**config.mk**
```make
export PLATFORM = asap7
export DESIGN_NAME = bram_fifo_ctrl
export DESIGN_NICKNAME = d
export VERILOG_FILES = /design/src/rtl/bram_fifo_pkg.sv /design/src/rtl/bram_fifo_outbuf.sv /design/src/rtl/bram_fifo_ctrl.sv
export SDC_FILE = /design/constraint.sdc
export NUM_CORES = 1
export LEC_CHECK = 0
export ABC_AREA = 0
export BUFFER_PORTS_ARGS = -buffer_cell BUFx4_ASAP7_75t_R
export CORE_MARGIN = 2.5
export CORE_UTILIZATION = 45
export CORNER = BC
export CTS_CLUSTER_SIZE = 8
export DETAILED_ROUTE_END_ITERATION = 10
export GPL_TIMING_DRIVEN = 0
export PLACE_DENSITY = 0.67
export SYNTH_ARGS = -nofsm -noshare
export SYNTH_HDL_FRONTEND = slang
export SYNTH_SLANG_ARGS = --single-unit
```
**constraint.sdc**
```tcl
# times in ps, capacitances in fF
create_clock -name clk -period 470 [get_ports clk]
set_input_delay 23.5 -clock clk [delete_from_list [all_inputs] [get_ports clk]]
set_output_delay 23.5 -clock clk [all_outputs]
set_load 0.5 [all_outputs]
```
**src/rtl/bram_fifo_pkg.sv**
```systemverilog
// Shared constants for the block-RAM FIFO controller and its output buffer.
package bram_fifo_pkg;

  localparam int DATA_W_DEF = 36;               // RAM word width
  localparam int ADDR_W_DEF = 10;               // RAM address width
  localparam int DEPTH      = 1 << ADDR_W_DEF;  // RAM words
  localparam int OB_DEPTH   = 2;                // prefetch buffer entries
  localparam int COUNT_W    = ADDR_W_DEF + 2;   // holds 0..DEPTH+OB_DEPTH

  typedef logic [DATA_W_DEF-1:0] word_t;

endpackage

```
**src/rtl/bram_fifo_outbuf.sv**
```systemverilog
// Small output queue fed by RAM read data; presents the head word on a
// valid/ready stream. The parent only pushes when it has reserved room.
module bram_fifo_outbuf
  import bram_fifo_pkg::*;
#(
  parameter int DATA_W = DATA_W_DEF
) (
  input  logic              clk,
  input  logic              rst,
  input  logic              push_i,
  input  logic [DATA_W-1:0] push_data_i,
  input  logic              pop_i,
  output logic              valid_o,
  output logic [DATA_W-1:0] data_o,
  output logic [1:0]        count_o
);

  localparam int PTR_W = $clog2(OB_DEPTH);

  logic [DATA_W-1:0] mem_q [OB_DEPTH];
  logic [PTR_W-1:0]  head_q, head_d;
  logic [PTR_W-1:0]  tail_q, tail_d;
  logic [1:0]        count_q, count_d;
  logic              pop_ok;

  assign pop_ok  = pop_i && (count_q != 2'd0);
  assign valid_o = (count_q != 2'd0);
  assign data_o  = mem_q[head_q];
  assign count_o = count_q;

  // Next pointers and occupancy; push and pop may coincide.
  always_comb begin
    head_d  = head_q + PTR_W'(pop_ok);
    tail_d  = tail_q + PTR_W'(push_i);
    count_d = count_q;
    case ({push_i, pop_ok})
      2'b10:   count_d = count_q + 2'd1;
      2'b01:   count_d = count_q - 2'd1;
      default: count_d = count_q;
    endcase
  end

  // Pointer and occupancy registers.
  always_ff @(posedge clk) begin
    if (rst) begin
      head_q  <= '0;
      tail_q  <= '0;
      count_q <= '0;
    end else begin
      head_q  <= head_d;
      tail_q  <= tail_d;
      count_q <= count_d;
    end
  end

  // One storage register per entry, written when the tail points at it.
  for (genvar gi = 0; gi < OB_DEPTH; gi++) begin : g_entry
    // Capture incoming RAM data into this slot; cleared so m_data resets to 0.
    always_ff @(posedge clk) begin
      if (rst) begin
        mem_q[gi] <= '0;
      end else if (push_i && (tail_q == PTR_W'(gi))) begin
        mem_q[gi] <= push_data_i;
      end
    end
  end

endmodule

```
**src/rtl/bram_fifo_ctrl.sv**
```systemverilog
// FIFO controller in front of a simple-dual-port block RAM. Writes go to
// port A, reads are prefetched through port B into a 2-entry output buffer.
// Reads win over writes so the RAM never sees both ports active together.
module bram_fifo_ctrl
  import bram_fifo_pkg::*;
#(
  parameter int DATA_W = DATA_W_DEF,
  parameter int ADDR_W = ADDR_W_DEF
) (
  input  logic              clk,
  input  logic              rst,
  input  logic              s_valid,
  output logic              s_ready,
  input  logic [DATA_W-1:0] s_data,
  output logic              m_valid,
  input  logic              m_ready,
  output logic [DATA_W-1:0] m_data,
  output logic [ADDR_W+1:0] count,
  output logic              full,
  output logic              empty,
  output logic              ram_wen,
  output logic [ADDR_W-1:0] ram_waddr,
  output logic [DATA_W-1:0] ram_wdata,
  output logic              ram_ren,
  output logic [ADDR_W-1:0] ram_raddr,
  input  logic [DATA_W-1:0] ram_rdata
);

  logic [ADDR_W-1:0] wr_ptr_q, wr_ptr_d;
  logic [ADDR_W-1:0] rd_ptr_q, rd_ptr_d;
  logic [ADDR_W:0]   ram_count_q, ram_count_d;
  logic              inflight_q, inflight_d;
  logic [ADDR_W+1:0] count_q, count_d;
  logic [1:0]        ob_count;
  logic [2:0]        credit_used;
  logic              rd_req;
  logic              out_hs;

  // Words already committed to the output side; a pop this cycle is not
  // counted so the read decision depends only on registered state.
  assign credit_used = {1'b0, ob_count} + {2'b00, inflight_q};

  assign full    = (ram_count_q == {1'b1, {ADDR_W{1'b0}}});
  assign empty   = (count_q == '0);
  assign count   = count_q;
  assign rd_req  = !rst && (ram_count_q != '0) && (credit_used < 3'(OB_DEPTH));
  assign ram_ren   = rd_req;
  assign ram_raddr = rd_ptr_q;
  assign s_ready   = !rst && !full && !rd_req;
  assign ram_wen   = s_valid && s_ready;
  assign ram_waddr = wr_ptr_q;
  assign ram_wdata = s_data;
  assign out_hs    = m_valid && m_ready;

  // Next-state for pointers, RAM occupancy, in-flight flag and total count.
  always_comb begin
    wr_ptr_d    = wr_ptr_q + ADDR_W'(ram_wen);
    rd_ptr_d    = rd_ptr_q + ADDR_W'(ram_ren);
    inflight_d  = ram_ren;
    ram_count_d = ram_count_q;
    if (ram_wen) begin
      ram_count_d = ram_count_q + 1'b1;
    end else if (ram_ren) begin
      ram_count_d = ram_count_q - 1'b1;
    end
    count_d = count_q;
    case ({ram_wen, out_hs})
      2'b10:   count_d = count_q + 1'b1;
      2'b01:   count_d = count_q - 1'b1;
      default: count_d = count_q;
    endcase
  end

  // State registers; clearing inflight drops any read pending at reset.
  always_ff @(posedge clk) begin
    if (rst) begin
      wr_ptr_q    <= '0;
      rd_ptr_q    <= '0;
      ram_count_q <= '0;
      inflight_q  <= 1'b0;
      count_q     <= '0;
    end else begin
      wr_ptr_q    <= wr_ptr_d;
      rd_ptr_q    <= rd_ptr_d;
      ram_count_q <= ram_count_d;
      inflight_q  <= inflight_d;
      count_q     <= count_d;
    end
  end

  bram_fifo_outbuf #(
    .DATA_W(DATA_W)
  ) u_outbuf (
    .clk        (clk),
    .rst        (rst),
    .push_i     (inflight_q),
    .push_data_i(ram_rdata),
    .pop_i      (m_ready),
    .valid_o    (m_valid),
    .data_o     (m_data),
    .count_o    (ob_count)
  );

endmodule
```
== After elaboration in Yosys (flattened, before gate mapping) ==
Memories as Yosys holds them, arrays and structs flattened. A register that Yosys moved wholly into a read port is not among the register bits.
Index checks and enable logic that the tools add are counted.
Widths: inputs -> output; s select.

* Register bits: 48
* RAM bits: 72
* Output and inout port bits: 110
* Input bits: 76
* Memories: 1
* Logic and storage cells: 61

{| class="wikitable"
|+ Memory list
! memory !! words !! bits a word !! read ports !! clocked after memory_dff !! write ports !! line !! RTL
|-
| u_outbuf.mem_q || 2 || 36 || 1 || 1 || 2 || bram_fifo_outbuf.sv:20 || <nowiki>logic [DATA_W-1:0] mem_q [OB_DEPTH];</nowiki>
|}

* Mux-type cells: 15
* Add/sub/neg operators: 11
* $lt $le $gt $ge: 1
* Reductions and logical operators: 17
* Equal/unequal tests: 5
* Bitwise logic cells: 3

{| class="wikitable"
|+ Operator list
! operator !! number
|-
| $mux 36 || 2
|-
| $pmux 12 s2 || 1
|-
| $mux 11 || 2
|-
| $add 10x1->10 || 2
|-
| $add 12x1->12 const B || 1
|-
| $logic_not 12->1 || 1
|-
| $sub 12x1->12 const B || 1
|-
| $add 11x1->11 const B || 1
|-
| $eq 11x11->1 const B || 1
|-
| $reduce_bool 11->1 || 1
|-
| $sub 11x1->11 const B || 1
|-
| $mux 1 || 9
|-
| $logic_and 1x1->1 || 8
|-
| $reduce_bool 2->1 || 4
|-
| $eq 2x1->1 const B || 2
|-
| $eq 2x2->1 const B || 2
|-
| $pmux 2 s2 || 1
|-
| $add 2x1->3 || 1
|-
| $logic_not 1->1 || 3
|-
| $lt 3x2->1 const B || 1
|-
| $add 1x1->1 || 2
|-
| $add 2x1->2 const B || 1
|-
| $or 1x1->1 || 2
|-
| $sub 2x1->2 const B || 1
|-
| $not 1->1 || 1
|}

== Logic depth before layout (Yosys ltp) ==
Gate-level depths: netlist of run 1.

* Depth after elaboration: 8
* Mapped depth: 16
* Depth with buffers taken out: 14

== Cells and area by module ==
Synthesis of run 1 repeated with hierarchy kept, for this count alone.

* Cell total of the unflattened synthesis: 730
* Area, all modules: 91.796 um2

{| class="wikitable"
|+ Modules (own cells, without submodules)
! module !! area an instance (um2) !! seq. area each (um2) !! cells an instance !! instances
|-
| bram_fifo_outbuf || 50.359 || 22.162 || 385 || 1
|-
| bram_fifo_ctrl || 41.436 || 12.830 || 345 || 1
|}

== Worst setup path before layout of run 1 ==
No wires, ideal clock.

* Path type: reg2reg
* From: register ram_count_q[7]
* To: register ram_count_q[10]
* Buffers on the path: 1
* Setup time: 15.0 ps
* Slack: 98.3 ps
* Arrival time: 356.7 ps
* Period minus slack after synthesis: 371.7 ps
* Stages on the path, launching flop included: 15
* Data required time: 455.0 ps
* Cells stage by stage: DFFHQNx1 > AND4x2 > AND4x2 > OR2x2 > NAND2x2 > INVx2 > BUFx2 > FAx1 > OR4x1 > OR5x1 > NOR2x1 > AO21x1 > OA22x2 > XNOR2x2 > AND2x2

* Word-level cells in the longest chain between the ends: 7
* Elaborated cells between the ends (all ways): 14
* Classes of those cells: add/sub (2); eq/ne (1); mux (2); reduce/logical (9)

{| class="wikitable"
|+ RTL lines
! what !! line !! RTL
|-
| from (decl) || bram_fifo_ctrl.sv:31 || <nowiki>logic [ADDR_W:0] ram_count_q, ram_count_d;</nowiki>
|-
| from (signal assigned) || bram_fifo_ctrl.sv:85 || <nowiki>ram_count_q <= ram_count_d;</nowiki>
|-
| parallel branches: the longest is 7 deep, another holds $sub 11x1->11 || n/a ||
|}

Parallel ways; which one is timed is not known. The select of a mux whose other input is x is not followed.
A chain may end at the register's enable or synchronous reset.

== Worst setup path in the final report of run 1 ==
Ends and elaborated chain as after synthesis.

==> impl_metrics.toml, run 1 <==
[run_status]
run_status = "completed"

[synthesis]
yosysMostFrequentCell = "INVx1_ASAP7_75t_R"
synth_area_per_cell_sq_um = 0.1229
synthesized_netlist_cell_count = 745
ys_dominant_reg_cell = "DFFHQNx1_ASAP7_75t_R"
async_flop_share_pct = 0
synth_sequential_area_ratio_pct = 38.22
synth.cell_area_sq_um = 91.55
synthDistinctLibCells = 39
synth.top_cells.by_area = "DFFHQNx1_ASAP7_75t_R (38%), OA21x2_ASAP7_75t_R (8.9%), BUFx2_ASAP7_75t_R (6.7%)"
syn-num-nets = 823
synth_warnings = 1
ys_top_cells_by_count = "INVx1_ASAP7_75t_R (126), DFFHQNx1_ASAP7_75t_R (120), BUFx2_ASAP7_75t_R (84), OA21x2_ASAP7_75t_R (80), NAND2x1_ASAP7_75t_R (50)"
top_area_cell_type_share_of_the_netlist_area_pct = 38.22
synthDominantAreaCellType = "DFFHQNx1_ASAP7_75t_R"
synth_seq_cells = 120

[power]
sequentialPowerShare_pct = 30.3
comb_power_share_pct = 45.3
vdd_drop_max_mv = 4.661
net-switching-power_w = 0.0006503
netSwitchingFraction_pct = 30.23
clock_power_share_pct = 24.3
power.density_nw_per_um2 = 17740
cellLeakagePower_nw = 80.66
power.internal_w = 0.001501

[worst_setup_path]
cp_num_buf_inv = 2
worst_path_max_delay_cell = "DFFHQNx1_ASAP7_75t_R"
critPathMaxFanout = 10
critical_path.startpoint_type = "register"
timing.setup.critical_path_class = "reg2reg"
timing.critical_path.max_delay_family = "simple AND/OR/NAND/NOR gates"
cp_slowest_stage_delay_ps = 52
crit_path_cell_trace = "AND4x2 > AND4x2 > OR2x2 > NAND2x2 > INVx2 > BUFx2 > FAx1 > OR4x1 > OR5x1 > NOR2x1 > AO21x1 > OA22x2 > XNOR2x2 > AND2x2"
critical_path.most_common_cell = "AND4x2_ASAP7_75t_R"
critical_path_arrival_ps = 456
required_ps = 523
type_of_destination_of_the_critical_path = "register"

[drt]
detail_route.drc_violations = 0
m4_length_um = 257
routed_length_on_m3_um = 1043
viasPerCell = 6.548
dr_total_vias = 7222
first_iter_violations = 87
drt_pre_antenna_iters = 4
routed.top_layer = "M5"
drt-wirelength-per-cell_um = 2.109
m2_routed_length_um = 861
route.antenna.remaining_nets = 0
route.final.wire_length_um = 2326

[clock_network]
tritoncts.num_buffers = 17
cts_resized = 0
insertion_delay_ps = 63
cts-htree-levels = 4
tritoncts_clock_tree = "done"
cts_root_buf = "BUFx4_ASAP7_75t_R"
clock_sink_count = 120
postCtsSetupBuffers = 0
ctsLongestPathBuffers = 2
clkTransAtPathRegs_ps = 12

[cells_and_area]
final_cell_area_sq_um = 121.3
final_util_pct = 60.83
filler_cell_count = 1068
area_added_between_synthesis_and_finish_pct = 32.49
layout.nets = 1064
num_antenna_cells = 0
drive_gt1_share_pct = 51.65

[floorplan]
core_area_sq_um = 199.4
floorplan.initialDensity_pct = 45.91
die_x_um = 19.26
chipHeight_um = 19.26
rows = 52
top_level_ports = 186
die-area_sq_um = 371.1

[sta]
timing_worst_slew_pin_value_ps = 65.17
timing_max_transition_violations_final = 0
finalWorstPathRequiredPeriod_ps = 402.5
hold_viol_final = 0
setup_total_negative_slack_ps = 0
max_slew_margin_pct = 79.63
finalClockSkew_ps = 5.428
timing.final.setup_violations = 0
final_min_period_over_clock_period_pct = 85.63
setup_repair_after_global_routing_missed_its_margin = "false"
max_freq_mhz = 2485

[min_path]
min-delay-path-class = "in2reg"

[global_route]
grt_max_degree = 17
grt_first_pass_wirelength_um = 3564
number_of_global_route_vias_before_repair = 6956
gr-total-overflow = 0
global_route.usage.total_pct = 7.433

[place]
post-dp-hpwl_um = 1777
portBuffers = 148
routabilityCongestion = 0.5428
place_area_sq_um = 109.7

[job]
maxCapViolations = 0
[cells in the final DEF, fill, tap and decap left out, types with 3 or more instances in the layout]
master | netlist | final
BUFx2_ASAP7_75t_R | 84 | 160
BUFx4_ASAP7_75t_R | 0 | 149
INVx1_ASAP7_75t_R | 126 | 126
DFFHQNx1_ASAP7_75t_R | 120 | 120
OA21x2_ASAP7_75t_R | 80 | 80
NAND2x1_ASAP7_75t_R | 50 | 50
OAI21x1_ASAP7_75t_R | 43 | 43
AND2x2_ASAP7_75t_R | 40 | 40
AO22x1_ASAP7_75t_R | 36 | 36
XNOR2x2_ASAP7_75t_R | 25 | 25
AND3x1_ASAP7_75t_R | 18 | 18
OR3x1_ASAP7_75t_R | 16 | 16
OR4x1_ASAP7_75t_R | 16 | 16
BUFx10_ASAP7_75t_R | 0 | 16
AO21x1_ASAP7_75t_R | 13 | 13
AND4x1_ASAP7_75t_R | 11 | 11
NOR2x1_ASAP7_75t_R | 9 | 9
OR2x2_ASAP7_75t_R | 8 | 8
OR5x1_ASAP7_75t_R | 7 | 7
XOR2x2_ASAP7_75t_R | 6 | 6
OA211x2_ASAP7_75t_R | 3 | 3
AND5x1_ASAP7_75t_R | 3 | 3
AO32x1_ASAP7_75t_R | 3 | 3
AO221x1_ASAP7_75t_R | 3 | 3
BUFx24_ASAP7_75t_R | 0 | 3
BUFx12_ASAP7_75t_R | 0 | 3
INVx5_ASAP7_75t_R | 0 | 3
[worst register-to-register path: stages (launching register included)]
cell	delay [ps]
DFFHQNx1_ASAP7_75t_R	52
AND4x2_ASAP7_75t_R	37
AND4x2_ASAP7_75t_R	39
OR2x2_ASAP7_75t_R	25
NAND2x2_ASAP7_75t_R	12
INVx2_ASAP7_75t_R	13
BUFx2_ASAP7_75t_R	30
FAx1_ASAP7_75t_R	36
OR4x1_ASAP7_75t_R	40
OR5x1_ASAP7_75t_R	37
NOR2x1_ASAP7_75t_R	8
AO21x1_ASAP7_75t_R	14
OA22x2_ASAP7_75t_R	17
XNOR2x2_ASAP7_75t_R	20
AND2x2_ASAP7_75t_R	14
[final timing paths]
| path | startpoint | cells after the start | to | slack [ps] |
|---|---|---|---|---|
| worst min-delay path | ram_rdata[12] | 4 | u_outbuf.mem_q[0][12] | 5 |
| worst max register to register | ram_count_q[7] | 14 | ram_count_q[10] | 68 |
| worst min register to register | u_outbuf.mem_q[1][15] | 2 | u_outbuf.mem_q[1][15] | 46 |
| worst max-delay path | ram_count_q[7] | 14 | ram_count_q[10] | 68 |
[power groups by stage]
stage / registers (W) / clock network [W] / logic, W
finish: 0.000653 / 0.000524 / 0.000975
global route: 0.000658 / 0.000541 / 0.00102
CTS: 0.000653 / 0.000528 / 0.000982
detailed placement: 0.000665 / 0 / 0.000965
global placement: 0.000664 / 0 / 0.000955
floorplan: 0.000656 / 0 / 0.000723
[per-layer routing]
metal  global-route usage [%]  up-vias
M4                      3.614      123
M3                      13.95      461
M6                          0        0
M7                          0        -
M1                          -     2887
M2                      15.71     3751
M5                      3.211        0
[registers in the layout, indices dropped and copies added (netlist names), 2 cells and up]
signal and count:
u_outbuf.mem_q 72, count 12, ram_count_q 11, ram_raddr 10, ram_waddr 10, u_outbuf.count_o 2
[per-stage QoR]
stage / cells / hold WS [ps] / setup slack (ps) / total power, W
2_1_floorplan: 745 / 26.10 / 98.28 / 0.001380
4_1_cts: 1103 / 3.050 / 71.66 / 0.002162
3_3_place_gp: 997 / 44.33 / 72.71 / 0.001619
3_5_place_dp: 997 / 44.57 / 70.45 / 0.001630
6_report: 1103 / 5.070 / 67.53 / 0.002151
5_1_grt: 1103 / 1.868 / 60.92 / 0.002222
[kinds of logic after synthesis]
family,synth area share [%]
simple gates,18.60
flops,38.22
fa+ha+maj,0.4459
xor+xnor,5.813
compound gates,23.73
buf+inv,13.19
[timing repair]
action	4_1_cts	5_1_grt
hold buffers	74	0
endpoints found under the hold margin	73	0
setup endpoints to repair	0	0
[area by class of cell]
class	count	area [sq um]	share of cell area, %
Buffer	87	6.444	5.313
Inverter	128	5.628	4.640
Clock buffer	27	5.759	4.748
Tap cell	104	3.033	2.500
Sequential cell	120	34.99	28.85
Timing Repair Buffer	222	20.50	16.90
Clock inverter	5	0.4520	0.3726
Multi-Input combinational cell	410	44.48	36.68
(Power assumes the default switching activity.)
==> run 2: changes to the inputs <==
- HOLD_SLACK_MARGIN: unset -> 12.0
- SLEW_MARGIN: unset -> 20
==> run 2 against run 1 <==
Wire length is 3.4% higher. First-iteration DRC count rose by 6.9%. Sequential power about the same. Clock power is essentially flat. Core utilization increased by 2.7 points. Power grew 1.9%. Register-to-register slack hardly changed. Die area stayed put. Setup slack improved by 1.1 ps. Flip-flop and latch count unchanged. Largest cell class unchanged. Largest power group unchanged.
==> impl_metrics.toml, run 2 (synthesized netlist as in run 1, its figures left out) <==
[cells_and_area]
drive_gt1_share_pct = 54.99
num_antenna_cells = 0
instances_no_fill = 1177
seq_area_sq_um = 34.99
filler_cell_count = 1056
layout.nets = 1138
registers.top_by_ff_count = "u_outbuf.mem_q"
layout.cells.most_common_list = "BUFx2_ASAP7_75t_R (234), BUFx4_ASAP7_75t_R (149), INVx1_ASAP7_75t_R (126)"
largest_register_ff_count = 72
layout.cells.most_common = "BUFx2_ASAP7_75t_R"
multi_input_area_sq_um = 44.48
area_added_between_synthesis_and_finish_pct = 38.38

[floorplan]
floorplan.initialDensity_pct = 45.91
chipHeight_um = 19.26
rows = 52
top_level_ports = 186
die-area_sq_um = 371.1
core_area_sq_um = 199.4
die_x_um = 19.26

[sta]
finalWorstPathRequiredPeriod_ps = 401.4
hold_viol_final = 0
setup_repair_after_global_routing_missed_its_margin = "false"
finalClockSkew_ps = 7.800
setup_total_negative_slack_ps = 0
final_min_period_over_clock_period_pct = 85.40
max_freq_mhz = 2492
timing.final.setup_violations = 0
timing_max_transition_violations_final = 0
max_slew_margin_pct = 79.89
timing_worst_slew_pin_value_ps = 64.35

[worst_setup_path]
type_of_destination_of_the_critical_path = "register"
required_ps = 525
crit_path_cell_trace = "AND4x2 > AND4x2 > OR2x2 > NAND2x2 > INVx2 > BUFx2 > FAx1 > OR4x1 > OR5x1 > NOR2x1 > AO21x1 > OA22x2 > XNOR2x2 > AND2x2"
critical_path_arrival_ps = 456
cp_slowest_stage_delay_ps = 52
timing.critical_path.max_delay_family = "simple AND/OR/NAND/NOR gates"
critical_path.startpoint_type = "register"
worst_path_max_delay_cell = "DFFHQNx1_ASAP7_75t_R"
critical_path.most_common_cell = "AND4x2_ASAP7_75t_R"
worst_r2r_path_depth = 14
worst-path-stages = 14
critPathMaxFanout = 10
timing.setup.critical_path_class = "reg2reg"
cp_num_buf_inv = 2

[clock_network]
cts-htree-levels = 4
holdBufCountCts = 148
clock_sink_count = 120
cts_resized = 0
cts_root_buf = "BUFx4_ASAP7_75t_R"
ctsLongestPathBuffers = 2
tritoncts.num_buffers = 17
insertion_delay_ps = 65
postCtsSetupBuffers = 0
clkTransAtPathRegs_ps = 11
tritoncts_clock_tree = "done"

[power]
vdd_drop_max_mv = 4.726
power.density_nw_per_um2 = 17310
cellLeakagePower_nw = 84.34
total_power_consumption_of_the_routed_design_w = 0.002193

[global_route]
gr-total-overflow = 0
grt_first_pass_wirelength_um = 3713
global_route.usage.total_pct = 7.721
number_of_global_route_vias_before_repair = 7392
grt_max_degree = 17

[drt]
routed_length_on_m3_um = 1109
drt-wirelength-per-cell_um = 2.043
m4_length_um = 271
viasPerCell = 6.380
route.final.wire_length_um = 2405
detail_route.drc_violations = 0
routed.top_layer = "M5"
drt_pre_antenna_iters = 4
m2_routed_length_um = 865
first_iter_violations = 93
dr_total_vias = 7509
route.antenna.remaining_nets = 0

[min_path]
min_path_cells = 4
min-delay-path-class = "in2reg"

[place]
dp.cells = 997
post-dp-hpwl_um = 1777
routabilityCongestion = 0.5428
portBuffers = 148

[run_status]
run_status = "completed"

[job]
maxCapViolations = 0
## run 2: changes by cell type in the layout (fill, tap and decap cells not counted), sizes merged
cell / before / now
BUF: 336 / 410
## run 2: final cells by class
class,count,share of cell area (%)
multi-input cells,410,35.11
flip-flops and latches,120,27.62
repair buffers,296,20.44
plain buffers,87,5.087
clock buffers,27,4.546
inverters,128,4.442
well taps,104,2.394
clock inverters,5,0.3568
## run 2: path summary, 6_finish.rpt
path	startpoint	endpoint	slack, ps
setup / recovery	ram_count_q[7]	ram_count_q[10]	69
setup reg to reg	ram_count_q[7]	ram_count_q[10]	69
hold / removal	m_ready	u_outbuf.count_o[1]	16
hold reg to reg	u_outbuf.mem_q[1][8]	u_outbuf.mem_q[1][8]	46
## run 2: metal layers
layer | track usage, % | up-vias
M1 | - | 3035
M2 | 16.10 | 3880
M3 | 15.02 | 467
M4 | 3.582 | 127
M5 | 3.058 | 0
M6 | 0 | 0
M7 | 0 | -
## run 2: power by group
| group | switching (W) | total, W | internal (W) |
|---|---|---|---|
| Clock | 0.000173 | 0.000524 | 0.000351 |
| Sequential | 0.0000802 | 0.000653 | 0.000573 |
| Combinational | 0.000408 | 0.00102 | 0.000609 |
## run 2: tightest hold or removal path: stages
cell and delay, ps:
BUFx2_ASAP7_75t_R 11, BUFx4_ASAP7_75t_R 19, OR4x1_ASAP7_75t_R 25, AND4x1_ASAP7_75t_R 13
## run 2: through the flow
stage                     util (%)  hold slack (ps)  setup slack, ps  area (sq um)
after global routing         63.53            15.85            60.92         126.7
after CTS                    63.53            16.03            71.66         126.7
final                        63.53            16.22            68.64         126.7
after global placement       55.01            44.33            72.71         109.7
after floorplan                  -            26.10            98.28         91.55
after detailed placement     55.01            44.57            70.45         109.7
